### src/rtl/hazard_pkg.sv
// ============================================================================
// hazard_pkg: shared operand-source encodings and FSM states for the
// hazard / forwarding controller.
// Revision: 1.0
// ============================================================================
`default_nettype none

package hazard_pkg;

  localparam logic [1:0] SRC_RF    = 2'b00;
  localparam logic [1:0] SRC_EXMEM = 2'b01;
  localparam logic [1:0] SRC_MEMWB = 2'b10;
  localparam logic [1:0] SRC_IMM   = 2'b11;

  // MDU_LAT is limited to 1..15, so four bits cover the countdown
  localparam int MDU_CNT_W = 4;

  typedef enum logic [1:0] {
    RUN      = 2'b00,
    LU_STALL = 2'b01,
    MDU_WAIT = 2'b10
  } haz_state_t;

endpackage

`default_nettype wire

### src/rtl/fwd_sel.sv
// ============================================================================
// fwd_sel: operand-source select for one register read in ID.
// Nearest producing stage wins; register 0 never matches.
// Revision: 1.0
// ============================================================================
`default_nettype none

module fwd_sel
  import hazard_pkg::*;
#(
  parameter int REG_AW = 5
) (
  input  logic [REG_AW-1:0] src,
  input  logic              use_src,
  input  logic              idex_regwr,
  input  logic [REG_AW-1:0] idex_rd,
  input  logic              exmem_regwr,
  input  logic [REG_AW-1:0] exmem_rd,
  input  logic              memwb_regwr,
  input  logic [REG_AW-1:0] memwb_rd,
  output logic [1:0]        sel,
  output logic              byp
);

  logic hit_idex;
  logic hit_exmem;
  logic hit_memwb;

  assign hit_idex  = use_src && idex_regwr  && (idex_rd  != '0) && (idex_rd  == src);
  assign hit_exmem = use_src && exmem_regwr && (exmem_rd != '0) && (exmem_rd == src);
  assign hit_memwb = use_src && memwb_regwr && (memwb_rd != '0) && (memwb_rd == src);

  // Selects are named by where the producer will sit once this operand is in EX
  always_comb begin
    sel = SRC_RF;
    if (hit_idex) begin
      sel = SRC_EXMEM;
    end else if (hit_exmem) begin
      sel = SRC_MEMWB;
    end
  end

  assign byp = hit_memwb && !hit_idex && !hit_exmem;

endmodule

`default_nettype wire

### src/rtl/hazard_fwd_ctrl.sv
// ============================================================================
// hazard_fwd_ctrl: registered EX forwarding selects, load-use / MDU stall
// control and ID write-back bypass flags. Macro HAZ_PERF_EN adds counters.
// Revision: 1.0
// ============================================================================
`default_nettype none

module hazard_fwd_ctrl
  import hazard_pkg::*;
#(
  parameter int REG_AW  = 5,
  parameter int MDU_LAT = 4
`ifdef HAZ_PERF_EN
  ,
  parameter int CNT_W   = 16
`endif
) (
  input  logic              clk,
  input  logic              rst,
  input  logic [REG_AW-1:0] id_rs,
  input  logic [REG_AW-1:0] id_rt,
  input  logic              id_use_rs,
  input  logic              id_use_rt,
  input  logic              id_alusrc,
  input  logic              id_mdu_op,
  input  logic              id_mdu_rd,
  input  logic              idex_regwr,
  input  logic [REG_AW-1:0] idex_rd,
  input  logic              idex_memrd,
  input  logic              exmem_regwr,
  input  logic [REG_AW-1:0] exmem_rd,
  input  logic              memwb_regwr,
  input  logic [REG_AW-1:0] memwb_rd,
  output logic [1:0]        ex_src_a,
  output logic [1:0]        ex_src_b,
  output logic [1:0]        ex_src_st,
  output logic              id_byp_a,
  output logic              id_byp_b,
  output logic              pc_stall,
  output logic              ifid_stall,
  output logic              idex_flush,
  output logic              mdu_busy
`ifdef HAZ_PERF_EN
  ,
  output logic [CNT_W-1:0]  perf_lu_cnt,
  output logic [CNT_W-1:0]  perf_md_cnt
`endif
);

  logic [1:0]           sel_a;
  logic [1:0]           sel_b;
  logic [1:0]           sel_st;
  logic                 byp_b_alu;
  logic                 byp_b_st;
  logic                 lu;
  logic                 md;
  logic                 stall;
  haz_state_t           state;
  logic [MDU_CNT_W-1:0] mdu_cnt;
  logic [MDU_CNT_W-1:0] mdu_cnt_nxt;

  fwd_sel #(.REG_AW(REG_AW)) u_fwd_a (
    .src(id_rs), .use_src(id_use_rs),
    .idex_regwr(idex_regwr), .idex_rd(idex_rd),
    .exmem_regwr(exmem_regwr), .exmem_rd(exmem_rd),
    .memwb_regwr(memwb_regwr), .memwb_rd(memwb_rd),
    .sel(sel_a), .byp(id_byp_a)
  );

  fwd_sel #(.REG_AW(REG_AW)) u_fwd_b (
    .src(id_rt), .use_src(id_use_rt && !id_alusrc),
    .idex_regwr(idex_regwr), .idex_rd(idex_rd),
    .exmem_regwr(exmem_regwr), .exmem_rd(exmem_rd),
    .memwb_regwr(memwb_regwr), .memwb_rd(memwb_rd),
    .sel(sel_b), .byp(byp_b_alu)
  );

  // Store data reads Rt even when ALU operand B is the immediate
  fwd_sel #(.REG_AW(REG_AW)) u_fwd_st (
    .src(id_rt), .use_src(id_use_rt),
    .idex_regwr(idex_regwr), .idex_rd(idex_rd),
    .exmem_regwr(exmem_regwr), .exmem_rd(exmem_rd),
    .memwb_regwr(memwb_regwr), .memwb_rd(memwb_rd),
    .sel(sel_st), .byp(byp_b_st)
  );

  assign id_byp_b = byp_b_alu || byp_b_st;

  // In LU_STALL the ID/EX slot is a bubble, so the old load no longer counts
  assign lu = idex_memrd && ((sel_a == SRC_EXMEM) || (sel_st == SRC_EXMEM))
              && (state != LU_STALL);
  assign md = (id_mdu_op || id_mdu_rd) && mdu_busy;
  assign stall = lu || md;

  assign pc_stall   = stall;
  assign ifid_stall = stall;
  assign idex_flush = stall;

  always_comb begin
    mdu_cnt_nxt = mdu_cnt;
    if (id_mdu_op && !stall) begin
      mdu_cnt_nxt = MDU_CNT_W'(MDU_LAT);
    end else if (mdu_cnt != '0) begin
      mdu_cnt_nxt = mdu_cnt - 1'b1;
    end
  end

  always_ff @(posedge clk) begin
    if (rst) begin
      state     <= RUN;
      mdu_cnt   <= '0;
      mdu_busy  <= 1'b0;
      ex_src_a  <= SRC_RF;
      ex_src_b  <= SRC_RF;
      ex_src_st <= SRC_RF;
    end else begin
      mdu_cnt  <= mdu_cnt_nxt;
      mdu_busy <= (mdu_cnt_nxt != '0);
      if (stall) begin
        ex_src_a  <= SRC_RF;
        ex_src_b  <= SRC_RF;
        ex_src_st <= SRC_RF;
      end else begin
        ex_src_a  <= sel_a;
        ex_src_b  <= id_alusrc ? SRC_IMM : sel_b;
        ex_src_st <= sel_st;
      end
      case (state)
        RUN: begin
          if (lu) begin
            state <= LU_STALL;
          end else if (md) begin
            state <= MDU_WAIT;
          end
        end
        LU_STALL: state <= RUN;
        MDU_WAIT: begin
          if (mdu_cnt_nxt == '0) begin
            state <= RUN;
          end
        end
        default: state <= RUN;
      endcase
    end
  end

`ifdef HAZ_PERF_EN
  always_ff @(posedge clk) begin
    if (rst) begin
      perf_lu_cnt <= '0;
      perf_md_cnt <= '0;
    end else begin
      if (lu && !(&perf_lu_cnt)) begin
        perf_lu_cnt <= perf_lu_cnt + 1'b1;
      end
      if (md && !lu && !(&perf_md_cnt)) begin
        perf_md_cnt <= perf_md_cnt + 1'b1;
      end
    end
  end
`endif

endmodule

`default_nettype wire

### config.mk
export PLATFORM = asap7
export DESIGN_NAME = hazard_fwd_ctrl
export DESIGN_NICKNAME = d
export VERILOG_FILES = /design/src/rtl/hazard_pkg.sv /design/src/rtl/fwd_sel.sv /design/src/rtl/hazard_fwd_ctrl.sv
export SDC_FILE = /design/constraint.sdc
export NUM_CORES = 1
export LEC_CHECK = 0
export BUFFER_PORTS_ARGS = -buffer_cell BUFx3_ASAP7_75t_R
export CAP_MARGIN = 15
export CORE_MARGIN = 0.75
export CORE_UTILIZATION = 50
export CORNER = WC
export DETAILED_ROUTE_END_ITERATION = 7
export PLACE_DENSITY = 0.84
export SYNTH_ARGS = -nofsm -noshare
export SYNTH_HDL_FRONTEND = slang
export SYNTH_SLANG_ARGS = --single-unit
### constraint.sdc
# times in ps, capacitances in fF
create_clock -name clk -period 460 [get_ports clk]
set_input_delay 69 -clock clk [delete_from_list [all_inputs] [get_ports clk]]
set_output_delay 69 -clock clk [all_outputs]
set_load 5 [all_outputs]
=== After elaboration in Yosys (flattened, before gate mapping) ===
Cells that the tools add are included.

* $add $sub $neg: 1
* Equal/unequal tests: 12
* Mux-type cells: 13
* Reduce and logical (&&, ||, !) cells: 59

{| class="wikitable"
|+ Operators by type and width
! operator !! number
|-
| 1-bit logical AND || 38
|-
| 5-bit equality test || 6
|-
| 2-bit two-way mux || 10
|-
| 5-bit nonzero test || 3
|-
| 1-bit logical NOT || 8
|-
| 4-bit two-way mux || 2
|-
| 4-bit nonzero test || 2
|-
| 2-bit by 1-bit equality test with 1-bit output, second input constant || 2
|-
| 4-bit logical NOT || 1
|-
| 1-bit logical OR || 4
|-
| 2-bit one-hot mux with 2 select lines || 1
|-
| 4-bit by 1-bit subtractor with 4-bit output, second input constant || 1
|-
| 3-bit inequality test, second input constant || 1
|-
| 2-bit equality test, second input constant || 1
|-
| 2-bit logical NOT || 1
|-
| 2-bit by 1-bit inequality test with 1-bit output, second input constant || 1
|-
| 2-bit inequality test, second input constant || 1
|-
| 2-bit AND reduction || 1
|-
| 2-bit OR reduction || 1
|}

* Flip-flop bits (word level): 13
* Output and inout port bits: 12
* Word-level logic and storage cells: 91

=== Longest topological paths before layout ===
Gate-level depths: netlist of run 1.

* Depth in word-level cells: 16
* Mapped depth: 6
* Gate-level depth less buffers: 5

=== By module ===
From an unflattened synthesis of run 1, not the netlist that was laid out.

* Cells, all modules: 180
* Area total of the unflattened synthesis: 21.389 µm²

{| class="wikitable"
|+ By module, submodules not included
! module !! instances !! cells each !! area an instance (µm²) !! seq. area each (µm²)
|-
| fwd_sel || 3 || 39 || 4.418 || 0.000
|-
| hazard_fwd_ctrl || 1 || 63 || 8.136 || 3.791
|}

=== Least setup slack after synthesis of run 1 ===
No wires, ideal clock.

* Path kind: input to output
* Start: in id_rt[0]
* End: out ifid_stall
* Arrival time: 371.0 ps
* Data required time: 391.0 ps
* Setup slack: 20.0 ps
* Stages: 6
* Path through: XNOR2x2 -> AND4x2 -> AO32x2 -> NAND2x1 -> NAND2x1 -> BUFx2

* Longest elaborated chain between the ends: 9

{| class="wikitable"
|+ Ends and longest elaborated chain
! item !! RTL line !! source
|-
| start, declared || hazard_fwd_ctrl.sv:21 || <nowiki>input logic [REG_AW-1:0] id_rt,</nowiki>
|-
| 5-bit equality test || fwd_sel.sv:30 || <nowiki>assign hit_exmem = use_src && exmem_regwr && (exmem_rd != '0) && (exmem_rd == src);</nowiki>
|-
| 1-bit logical AND || fwd_sel.sv:30 ||
|-
| 2-bit two-way mux || fwd_sel.sv:38 || <nowiki>end else if (hit_exmem) begin</nowiki>
|-
| 2-bit two-way mux (*) || fwd_sel.sv:36 || <nowiki>if (hit_idex) begin</nowiki>
|-
| 2-bit by 1-bit equality test with 1-bit output (*) || hazard_fwd_ctrl.sv:90 || <nowiki>assign lu = idex_memrd && ((sel_a == SRC_EXMEM) || (sel_st == SRC_EXMEM))</nowiki>
|-
| 1-bit logical OR (*) || hazard_fwd_ctrl.sv:90 ||
|-
| 1-bit logical AND (*) || hazard_fwd_ctrl.sv:90 ||
|-
| 1-bit logical AND (*) || hazard_fwd_ctrl.sv:91 || <nowiki>&& (state != LU_STALL);</nowiki>
|-
| 1-bit logical OR (*) || hazard_fwd_ctrl.sv:93 || <nowiki>assign stall = lu || md;</nowiki>
|-
| end, declared || hazard_fwd_ctrl.sv:40 || <nowiki>output logic ifid_stall,</nowiki>
|}

Mark *: on every way between the ends. The rest lies on a longest branch, timed or not.

=== Final worst setup path of run 1 ===
* Start: reg state[1]
* End: out idex_flush

* Longest elaborated chain between the ends: 3

{| class="wikitable"
|+ Ends and longest elaborated chain
! item !! RTL line !! source
|-
| start, declared || hazard_fwd_ctrl.sv:58 || <nowiki>haz_state_t state;</nowiki>
|-
| start signal, assigned || hazard_fwd_ctrl.sv:110 || <nowiki>state <= RUN;</nowiki>
|-
| start signal, assigned || hazard_fwd_ctrl.sv:131 || <nowiki>state <= LU_STALL;</nowiki>
|-
| start signal, assigned || hazard_fwd_ctrl.sv:133 || <nowiki>state <= MDU_WAIT;</nowiki>
|-
| 2-bit by 1-bit inequality test with 1-bit output || hazard_fwd_ctrl.sv:91 ||
|-
| 1-bit logical AND || hazard_fwd_ctrl.sv:91 ||
|-
| 1-bit logical OR || hazard_fwd_ctrl.sv:93 ||
|-
| end, declared || hazard_fwd_ctrl.sv:41 || <nowiki>output logic idex_flush,</nowiki>
|}

Every way passes these cells.

==> run summary, run 1 <==
In this run, post-CTS repair resized a total of 0 instances. Maximum clock rate: 2330 MHz. Overall power consumption after layout is estimated at 0.0000740 W.

For this design, the CTS-stage hold fixing added 0 buffers. The number of nets handed over by synthesis was 161. In this run the worst hold path is classified as primary input to flip-flop. For the worst setup path, the data required time is 391 ps. Setup total negative slack on the finished layout was measured at 0 ps.

The run gives 0 as the count of nets left with antenna violations after detail routing. The via count of the first global-routing pass was 1364; the gate count of the mapped netlist was 125. The tools report the count of final max-slew check failures as 0. Most frequently used flop master after synthesis: DFFHQNx1. The number of setup buffers added after CTS is 0.

The slew of the pin with the lowest slew margin was 104 ps. The worst setup path is captured at an output port. The critical path goes through INVx1, OAI21x1, NOR2x1, NAND2x1, NAND2x1, BUFx3.

The CTS H-tree depth is 1. The tools report the routed wire length on M3 as 180 µm. Row generation in the floorplan step produced 20 rows. In the detailed route, the total length drawn on M4 is 31 µm.

The critical path in this run is classified as flip-flop to output port. VDD sags by at most 0.00291 V. Once routing completed, OpenROAD measured the worst setup slack at 31.7 ps. The tools report the DRC violations left as 0. The floorplan step set the die height to 7.19 µm. Setup repair after global routing left no endpoint under its margin. Among the stages of the critical path, the cell type that occurs most often is NAND2x1. Grouping stages by cell kind, the critical path spends the most delay in simple AND/OR/NAND/NOR gates.

The ratio of final minimum period to clock period was 93.1%. Headroom to the max-slew limit came out at 67.4%. Cell with the biggest individual delay on the critical path: DFFHQNx1. TritonCTS built the clock tree. The number of buffers and inverters on the critical path is 2. The tree is rooted in a BUFx2. The final layout contains 212 nets. In this run the horizontal extent of the chip is 7.19 µm. Compared with the post-synthesis result, the final layout area differs by 33.9%. Summed over all layers, the routed wires come to 345 µm. For this configuration, the core starts out at a cell density of 53.0%. Prior to clock tree synthesis, the placed netlist has a worst setup slack of 32.8 ps. The run gives 30.6 µm² as the total core area.

Power spread over the standard cell area amounts to 3410 nW/µm². The CTS clock-pin slew for the worst setup and hold paths was 36 ps. The library cell used most frequently in the layout, excluding fill and tap cells, is BUFx3. The number of I/O port buffers came out at 47. The flow ran to the end, and the final reports show no timing, DRC or antenna violations.

Signal routing reaches up to M5. Counting flops and latches in the post-synthesis netlist gives 13. In the layout the commonest cells are 47 x BUFx3, 25 x XNOR2x2, 16 x INVx1, 13 x DFFHQNx1, 12 x AND4x1. Entering global routing, the biggest net connects 11 pins.

The number of hold-slack violations in the final timing report is 0, and the final weighted congestion in routability-driven placement is 0.515. Final number of setup-violating endpoints: 0. The post-synthesis area per instance came out at 0.130 µm². Number of vias after detailed routing: 1285.

Counting along the longest clock path gives a buffer depth of 2. The area enclosed by the die boundary is 51.8 µm². The worst setup path is launched from a flip-flop. The worst path needs 428 ps of the cycle, external delays included.

Dividing the detail-routed wire length by the instance count gives 1.60 µm. The tool flagged a number of max-cap violations equal to 0. For this design the top-level I/O count stands at 48. The via density per instance is 5.98, and the largest fanout on the critical path is 4.

The HPWL reported at the end of detailed placement was 310 µm; the global-route congestion overflow total was 0. The biggest area contributor in the post-synthesis netlist is XNOR2x2. The global-route wire length before repair is 567 µm, and the detailed-router iteration count before antenna repair is 2.

The sink count of the clock tree was 13. In the global route stage, overall resource usage came out at 8.72%. The total of warnings raised by yosys is 1, and the violation count after the first detailed-routing iteration is 28.

In this run the cell area of the synthesized design comes to 16.2 µm². Delay contributed by the slowest stage of the critical path: 92 ps. Data arrives at the worst endpoint at 359 ps. The fraction of layout cells with a size suffix above 1 works out to 54.9%.

The run gives 260 nW as the leakage power of the design. Of the synthesized area, sequential elements account for 23.4%. The share of Yosys cell area claimed by the top area cell type was 24.7%; the post-route M2 wirelength was 120 µm. The run gives 4.71 ps as the maximum clock skew at final layout. The fraction of registers with async set or reset after synthesis is 0%, and the unique cell type count in the Yosys netlist is 26. After synthesis, the cell types taking the most area are XNOR2x2 25%, DFFHQNx1 23%, AND4x1 7.6%, NAND2x1 5.4%, XOR2x2 4.9%.

The repair_antennas step left the layout with diodes totalling 0. The source-to-sink clock delay at the later pin of the worst-skew pair came out at 61 ps. Clock tree synthesis inserted a total of 3 buffers.
==> path summary, 6_finish.rpt <==
check | startpoint | end | slack (ps) | depth (start not counted)
min | rst | mdu_cnt[2] | 21 | 2
max | state[1] | idex_flush | 32 | 6
min reg2reg | state[1] | state[1] | 105 | 2
max reg2reg | state[1] | ex_src_a[1] | 113 | 6
==> registers in the layout (all words and copies together), names as in the netlist <==
| signal | cells |
|---|---|
| ex_src_b | 2 |
| state | 2 |
| mdu_cnt | 4 |
| mdu_busy | 1 |
| ex_src_a | 2 |
| ex_src_st | 2 |
==> report_power, final <==
part | total [W] | switching (W) | internal [W]
Sequential | 0.0000285 | 0.000000878 | 0.0000276
Clock | 0.0000149 | 0.00000807 | 0.00000685
Combinational | 0.0000306 | 0.0000130 | 0.0000174
==> cell families (layout without fill, tap and decap cells) <==
logic type / Yosys count / count (layout) / synth area share (%)
AO/OA/AOI/OAI: 14 / 14 / 10.4
XOR/XNOR: 30 / 30 / 29.7
buffers and inverters: 18 / 68 / 5.22
flip-flops: 13 / 13 / 23.4
AND/OR/NAND/NOR: 50 / 50 / 31.3
==> final cells by class <==
type	count	area, µm²
multi-input combinational	94	11.6
fill	173	8.91
timing repair buffer	48	4.18
sequential	13	3.79
tap	40	1.17
inverter	16	0.700
clock buffer	4	0.292
==> routing by layer <==
layer / global-route usage (%) / up-vias
M7: 0 / -
M3: 19.9 / 88
M5: 3.07 / 0
M2: 16.2 / 644
M6: 0 / 0
M1: - / 535
M4: 2.81 / 18
==> through the flow <==
| step | hold WS, ps | instance area [µm²] | util [%] | instances |
|---|---|---|---|---|
| after floorplan | 60.3 | 16.2 | - | 125 |
| after global placement | 91.9 | 21.4 | 70.0 | 211 |
| after detailed placement | 92.7 | 21.4 | 70.0 | 211 |
| after CTS | 21.4 | 21.7 | 70.9 | 215 |
| after global routing | 18.3 | 21.7 | 70.9 | 215 |
| final | 21.2 | 21.7 | 70.9 | 215 |
==> cell usage after synthesis, types with 3 or more instances <==
cell / number
AND2x2: 4
AND3x1: 7
AND4x1: 12
AND4x2: 3
AOI21x1: 3
DFFHQNx1: 13
INVx1: 16
NAND2x1: 10
OAI21x1: 3
OR4x1: 3
OR5x1: 3
XNOR2x2: 25
XOR2x2: 5
Note: power is estimated with default switching activity, not from simulation.
==> run 2: changes to the inputs <==
--- a/config.mk
+++ b/config.mk
@@ -7,7 +7,6 @@
 export LEC_CHECK = 0
 export BUFFER_PORTS_ARGS = -buffer_cell BUFx3_ASAP7_75t_R
 export CAP_MARGIN = 15
-export CORE_MARGIN = 0.75
 export CORE_UTILIZATION = 50
 export CORNER = WC
 export DETAILED_ROUTE_END_ITERATION = 7
==> run 2 against run 1 <==
  * Clock skew grew 0.33 ps
  * Non-clock buffer count is the same
  * Hold slack lost 0.99 ps
  * Clock power is essentially flat
  * Cell count is the same
  * Sequential share of layout area is the same
  * Count of clock-buffer cells in the layout is the same
  * Critical path depth is the same
  * Core utilization grew 0.68 points
  * Global-route usage shrank 1.3 points
  * Critical path type unchanged
  * Highest routed layer unchanged
==> run summary, run 2 (synthesized netlist as in run 1, its figures left out) <==
The flow ran to the end, and the final reports show no timing, DRC or antenna violations. Number of vias after detailed routing: 1266 (-1.5%). The via density per instance was 5.89 (-1.5%); the antenna diode count was 0 (unchanged). The number of buffer and inverter stages on the critical path came out at 2 (unchanged). The number of hold-slack violations in the final timing report is 0 (unchanged).

The logs give 13.7% (-2.4 points) for the M2 layer usage reported by global route and 11 (unchanged) for the pin count of the biggest net entering global routing. The post-layout total power is 0.0000739 W (-0.20%). The slew of the pin with the lowest slew margin is 107 ps (+2.31 ps), and the number of flip-flops in the largest register is 4 (unchanged). The run gives 3 (unchanged) as the total CTS buffers. The run gives 212 (unchanged) as the net count of the finished layout.

The tools report the combinational cell fraction of total power as 41.1% (-0.2 points). The total cell area at the placement stage is 21.4 µm² (unchanged). The largest fanout on the critical path is 4 (unchanged).

The detailed-router iteration count before antenna repair came out at 3 (+1). The count of nets left with antenna violations after detail routing was 0 (unchanged); the post-route minimum period was 428 ps (-0.337 ps). The post-cts repair resize count is 0 (unchanged), and the sequential share of power is 38.6% (about the same). Broken down by cell family, the worst path's largest delay share belongs to simple AND/OR/NAND/NOR gates. The maximum clock rate was 2340 MHz (about the same); the ratio of final minimum period to clock period was 93.0% (about the same). The logs give 31 (+11%) for the violation count after the first detailed-routing iteration and 0 (unchanged) for the global-route congestion overflow total.

The detailed-route wire length per cell works out to 1.58 µm (-1.7%). The area enclosed by the die boundary was 59.2 µm² (+14%); the critical path arrival was 359 ps (about the same). The I/O pin total came out at 48 (unchanged). The number of I/O port buffers is 47 (unchanged), and the fraction of layout cells with a size suffix above 1 is 54.9% (unchanged). The library cells used most frequently in the layout, excluding fill and tap cells, are 47 x BUFx3, 25 x XNOR2x2, 16 x INVx1, 13 x DFFHQNx1, 12 x AND4x1. The global-route usage over all layers came out at 7.41% (-1.3 points). The most numerous cell type found on the critical path is NAND2x1. The worst setup path is launched from a flip-flop.

The worst min-delay path class was primary input to flip-flop. The source-to-sink clock delay at the later pin of the worst-skew pair was 61 ps (about the same). The logs give 163 (-5.8%) for the filler cell count and 112 ps (about the same) for the setup slack of the most critical reg-to-reg path. The post-route setup TNS is 0 ps (unchanged).

The logs give 14.9% (-5.1 points) for the M3 track demand over resource and 13 (unchanged) for the sink count of the clock tree. The tools report the total of hold buffers inserted after clock tree synthesis as 0 (unchanged). The cell with the biggest individual delay on the critical path is DFFHQNx1. The CTS H-tree depth is 1 (unchanged), and the fraction of power consumed by the clock network is 20.3% (about the same). The detailed-route wire length is 339 µm (-1.7%). The logs give 20 (unchanged) for the placement row count and 0.0000218 W (-0.63%) for the net switching power.

The height of the chip is 7.69 µm (+7.0%). The most common cell after layout, fill and taps aside is BUFx3. The tools report the maximum clock skew at final layout as 5.04 ps (+0.329 ps).

The die boundary width is 7.69 µm (+7.0%), and the starting density of the core is 53.5% (+0.51 points). Worst slew margin relative to its limit: 66.7% (-0.72 points). The worst supply voltage drop on vdd came out at 0.00314 V (+8.1%).

The core utilization of the finished layout is 71.6% (+0.68 points). Setup repair after global routing left no endpoint under its margin. The leakage power of the design was 260 nW (unchanged); the cell-internal power was 0.0000518 W (about the same). The worst setup path is of the flip-flop to output port kind. The signed area change from the synthesized netlist to the final layout was 33.9% (unchanged); the DRC violations left was 0 (unchanged). The via count of the first global-routing pass was 1336 (-2.1%). The final weighted congestion in routability-driven placement is 0.493 (-4.3%).

Required time of the worst setup path: 391 ps (about the same). The worst setup path is captured at an output port. The global routing stage identified its most utilized layer as M3. CTS clock-pin slew for the worst setup and hold paths: 37 ps (about the same). The post-route cell area came out at 21.7 µm² (unchanged). TritonCTS built the clock tree. The global-route wire length before repair was 559 µm (-1.4%). The tools report the max-cap check violation count as 0 (unchanged).

The critical path goes through INVx1, OAI21x1, NOR2x1, NAND2x1, NAND2x1, BUFx3. The run gives 0 (unchanged) as the final number of setup-violating endpoints. More flip-flops sit in one register than any other, and that register is mdu_cnt. The master cell of the clock root buffer was BUFx2. The HPWL reported at the end of detailed placement was 313 µm (+1.0%); the delay contributed by the slowest stage of the critical path was 92 ps (about the same). The switching power as a share of total power came out at 29.6% (-0.13 points). For the maximum buffer depth of the clock tree, the log shows 2 (unchanged).

The tools report the post-CTS setup buffer count as 0 (unchanged). The total power density per cell area was 3400 nW/µm² (-0.20%); the total core area was 30.3 µm² (-0.95%). The count of final max-slew check failures is 0 (unchanged). For the M4 usage, the log shows 3.82% (+1.0 points).
## run 2: per-stage QoR
step	instances	hold WS, ps	worst slack, ps
after floorplan	125	60.3	20.0
after global routing	215	16.4	15.4
after global placement	211	92.1	38.7
after CTS	215	19.4	31.5
final	215	20.2	32.1
after detailed placement	211	92.1	35.6
## run 2: layout make-up
class | count | area (µm²) | area share (%)
Inverter | 16 | 0.700 | 3.22
Multi-Input combinational cell | 94 | 11.6 | 53.3
Clock buffer | 4 | 0.292 | 1.34
Timing Repair Buffer | 48 | 4.18 | 19.3
Tap cell | 40 | 1.17 | 5.37
Sequential cell | 13 | 3.79 | 17.5
## run 2: final timing paths
| path | from | end | cells past startpoint |
|---|---|---|---|
| hold / removal | rst | mdu_cnt[2] | 2 |
| hold reg to reg | state[1] | state[1] | 2 |
| setup / recovery | state[1] | ifid_stall | 6 |
| setup reg to reg | state[1] | ex_src_a[1] | 6 |
## run 2: routing by layer
metal  wire, µm  vias up
M1            -      535
M2          116      632
M3          160       80
M4           41       19
M5           21        0
M6            0        0
M7            0        -
## run 2: power by group through the flow
stage	registers, W	logic (W)	clock network, W
CTS	0.0000285	0.0000305	0.0000151
global placement	0.0000295	0.0000300	0
detailed placement	0.0000295	0.0000305	0
global route	0.0000285	0.0000316	0.0000160
floorplan	0.0000294	0.0000197	0
finish	0.0000285	0.0000304	0.0000150
==> run 3: changes to the inputs <==
--- a/config.mk
+++ b/config.mk
@@ -7,10 +7,12 @@
 export LEC_CHECK = 0
 export BUFFER_PORTS_ARGS = -buffer_cell BUFx3_ASAP7_75t_R
 export CAP_MARGIN = 15
-export CORE_UTILIZATION = 50
+export CELL_PAD_IN_SITES_DETAIL_PLACEMENT = 1
+export CELL_PAD_IN_SITES_GLOBAL_PLACEMENT = 2
+export CORE_UTILIZATION = 30
 export CORNER = WC
 export DETAILED_ROUTE_END_ITERATION = 7
-export PLACE_DENSITY = 0.84
+export PLACE_DENSITY = 0.79
 export SYNTH_ARGS = -nofsm -noshare
 export SYNTH_HDL_FRONTEND = slang
 export SYNTH_SLANG_ARGS = --single-unit
==> run 3 against run 2 <==
  * Routed wire length grew 16%
  * Global-route usage decreased by 1.7 points
  * First-iteration DRC count unchanged
  * Largest cell class unchanged
  * Highest routed layer unchanged
  * Critical path depth did not move
  * Clock skew about the same
  * Flip-flop and latch count stayed put
  * Sequential power about the same
  * Cell count increased by 5.6%
==> run summary, run 3 (synthesized netlist as in run 1, its figures left out) <==
The flow ran to the end, and the final reports show no timing, DRC or antenna violations. Total power density per cell area: 3360 nW/µm² (-1.2%). The slew of the pin with the lowest slew margin works out to 113 ps (+6.12 ps).

The core utilization of the finished layout was 43.1% (-28 points). The ratio of final minimum period to clock period works out to 93.2% (+0.14 points). The detailed-route wire length is 394 µm (+16%), and the critical path arrival is 360 ps (about the same). The post-layout total power came out at 0.0000742 W (+0.40%).

After global routing, the most crowded layer is M2. Post-route setup TNS: 0 ps (unchanged). The die boundary width came out at 9.35 µm (+22%). For the HPWL reported at the end of detailed placement, the log shows 357 µm (+14%). The setup slack of the most critical reg-to-reg path was 112 ps (about the same); the worst reg-to-reg path cell count was 6 (unchanged).

The tools report the area taken by multi-input logic gates as 11.6 µm² (unchanged). The tools report the starting density of the core as 31.7% (-22 points). The number of cells traversed by the worst hold path was 2 (unchanged); the total cell area at the placement stage was 21.8 µm² (+1.6%). Post-route cell area: 22.1 µm² (+1.6%). The post-CTS setup buffer count is 0 (unchanged), and the sink count of the clock tree is 13 (unchanged). The detailed-route wire length per cell is 1.74 µm (+10%).

The detailed-router iteration count before antenna repair was 2 (-1). The number of I/O port buffers was 47 (unchanged). For the number of vias after detailed routing, the log shows 1259 (-0.55%). The tools report the maximum clock skew at final layout as 5.05 ps (+0.00694 ps). The startpoint identified for the worst hold timing path is rst. Pin count of the biggest net entering global routing: 11 (unchanged). Category of the worst setup path capture point: an output port. The total of hold buffers inserted after clock tree synthesis was 0 (unchanged); the post-route minimum period was 429 ps (+0.655 ps).

The worst supply voltage drop on vdd was 0.000718 V (-77%). The placement row count came out at 26 (+30%). The root buffer cell chosen for the clock tree is BUFx2. The largest fanout on the critical path was 4 (unchanged); the maximum buffer depth of the clock tree was 2 (unchanged). The tools report the max-cap check violation count as 0 (unchanged). The final hold slack was 20.1 ps (-0.116 ps); the M3 track demand over resource was 11.4% (-3.4 points). TritonCTS built the clock tree. The leakage power of the design was 260 nW (unchanged); the total CTS buffers was 3 (unchanged).

Register with the highest flop count: mdu_cnt. The logs give 644 µm (+15%) for the global-route wire length before repair and 0 (unchanged) for the number of hold-slack violations in the final timing report. The fraction of layout cells with a size suffix above 1 was 54.9% (unchanged). The I/O pin total came out at 48 (unchanged). The worst setup path is launched from a flip-flop.

The antenna diode count is 0 (unchanged), and the via density per instance is 5.55 (-5.8%). The final weighted congestion in routability-driven placement is 0.507 (+2.9%), and the violation count after the first detailed-routing iteration is 31 (unchanged). The tools report the via count of the first global-routing pass as 1409 (+5.5%). The tools report the count of nets left with antenna violations after detail routing as 0 (unchanged). The CTS clock-pin slew for the worst setup and hold paths was 38 ps (about the same); the net count of the finished layout was 212 (unchanged). The endpoint identified for the worst register-to-register timing path is ex_src_a[1]. The height of the chip is 9.35 µm (+22%), and the M2 layer usage reported by global route is 11.5% (-2.3 points).

The post-cts repair resize count is 0 (unchanged), and the CTS H-tree depth is 1 (unchanged). The filler cell count was 327 (+100%). The M4 usage is 2.63% (-1.2 points), and the DRC violations left is 0 (unchanged). Number of flip-flops in the largest register: 4 (unchanged). In the layout the commonest cells are 47 x BUFx3, 25 x XNOR2x2, 16 x INVx1, 13 x DFFHQNx1, 12 x AND4x1. The maximum clock rate is 2330 MHz (-0.15%). The library cell used most frequently in the layout, excluding fill and tap cells, is BUFx3. The logs give 0 (unchanged) for the count of final max-slew check failures and 61 ps (about the same) for the source-to-sink clock delay at the later pin of the worst-skew pair. Area enclosed by the die boundary: 87.4 µm² (+48%).

Required time of the worst setup path: 391 ps (about the same). The global-route congestion overflow total was 0 (unchanged). The final number of setup-violating endpoints was 0 (unchanged). The tools report the destination of the worst hold path as mdu_cnt[2].

Compared with the post-synthesis result, the final layout area differs by 36.1%. The worst setup path is of the flip-flop to output port kind. Setup repair after global routing left no endpoint under its margin. Reg-to-reg startpoint: state[1].

The area taken by flip-flops and latches came out at 3.79 µm² (unchanged). The total core area came out at 51.2 µm² (+69%). The worst slew margin relative to its limit is 64.7% (-1.9 points). The path class of the tightest hold or removal check is primary input to flip-flop. The global-route usage over all layers was 5.74% (-1.7 points).
run 3: final cells by class:
class,count,area share (%)
Inverter,16,3.17
Sequential cell,13,17.2
Clock buffer,4,1.32
Tap cell,52,6.87
Multi-Input combinational cell,94,52.5
Timing Repair Buffer,48,19.0
run 3: worst max-delay path by stage:
stage	from	endpoint	slack, ps	cells past startpoint
2_1_floorplan	id_rt[0]	ifid_stall	20	6
5_1_grt	state[1]	ifid_stall	11	6
4_1_cts	state[1]	ifid_stall	26	6
3_3_place_gp	id_rt[0]	pc_stall	35	7
3_5_place_dp	id_rt[0]	ifid_stall	32	7
6_report	state[1]	idex_flush	31	6
run 3: through the flow:
step | cells | setup slack (ps)
floorplan | 125 | 20.0
global placement | 223 | 35.0
detailed placement | 223 | 31.6
CTS | 227 | 26.0
global route | 227 | 10.6
finish | 227 | 31.4
run 3: worst max-delay path: stages, from the launching register on:
cell and delay (ps):
DFFHQNx1 93, INVx1 27, OAI21x1 35, NOR2x1 40, NAND2x1 32, NAND2x1 24
BUFx3 46
run 3: per-layer routing:
layer | up-vias | wire length, µm
M7 | - | 0
M6 | 0 | 0
M5 | 0 | 20
M4 | 19 | 37
M3 | 57 | 183
M2 | 648 | 153
M1 | 535 | -
run 3: report_power, final:
part	switching [W]	internal, W	total, W
combinational	0.0000130	0.0000174	0.0000306
sequential	0.000000856	0.0000276	0.0000285
clock	0.00000827	0.00000686	0.0000151
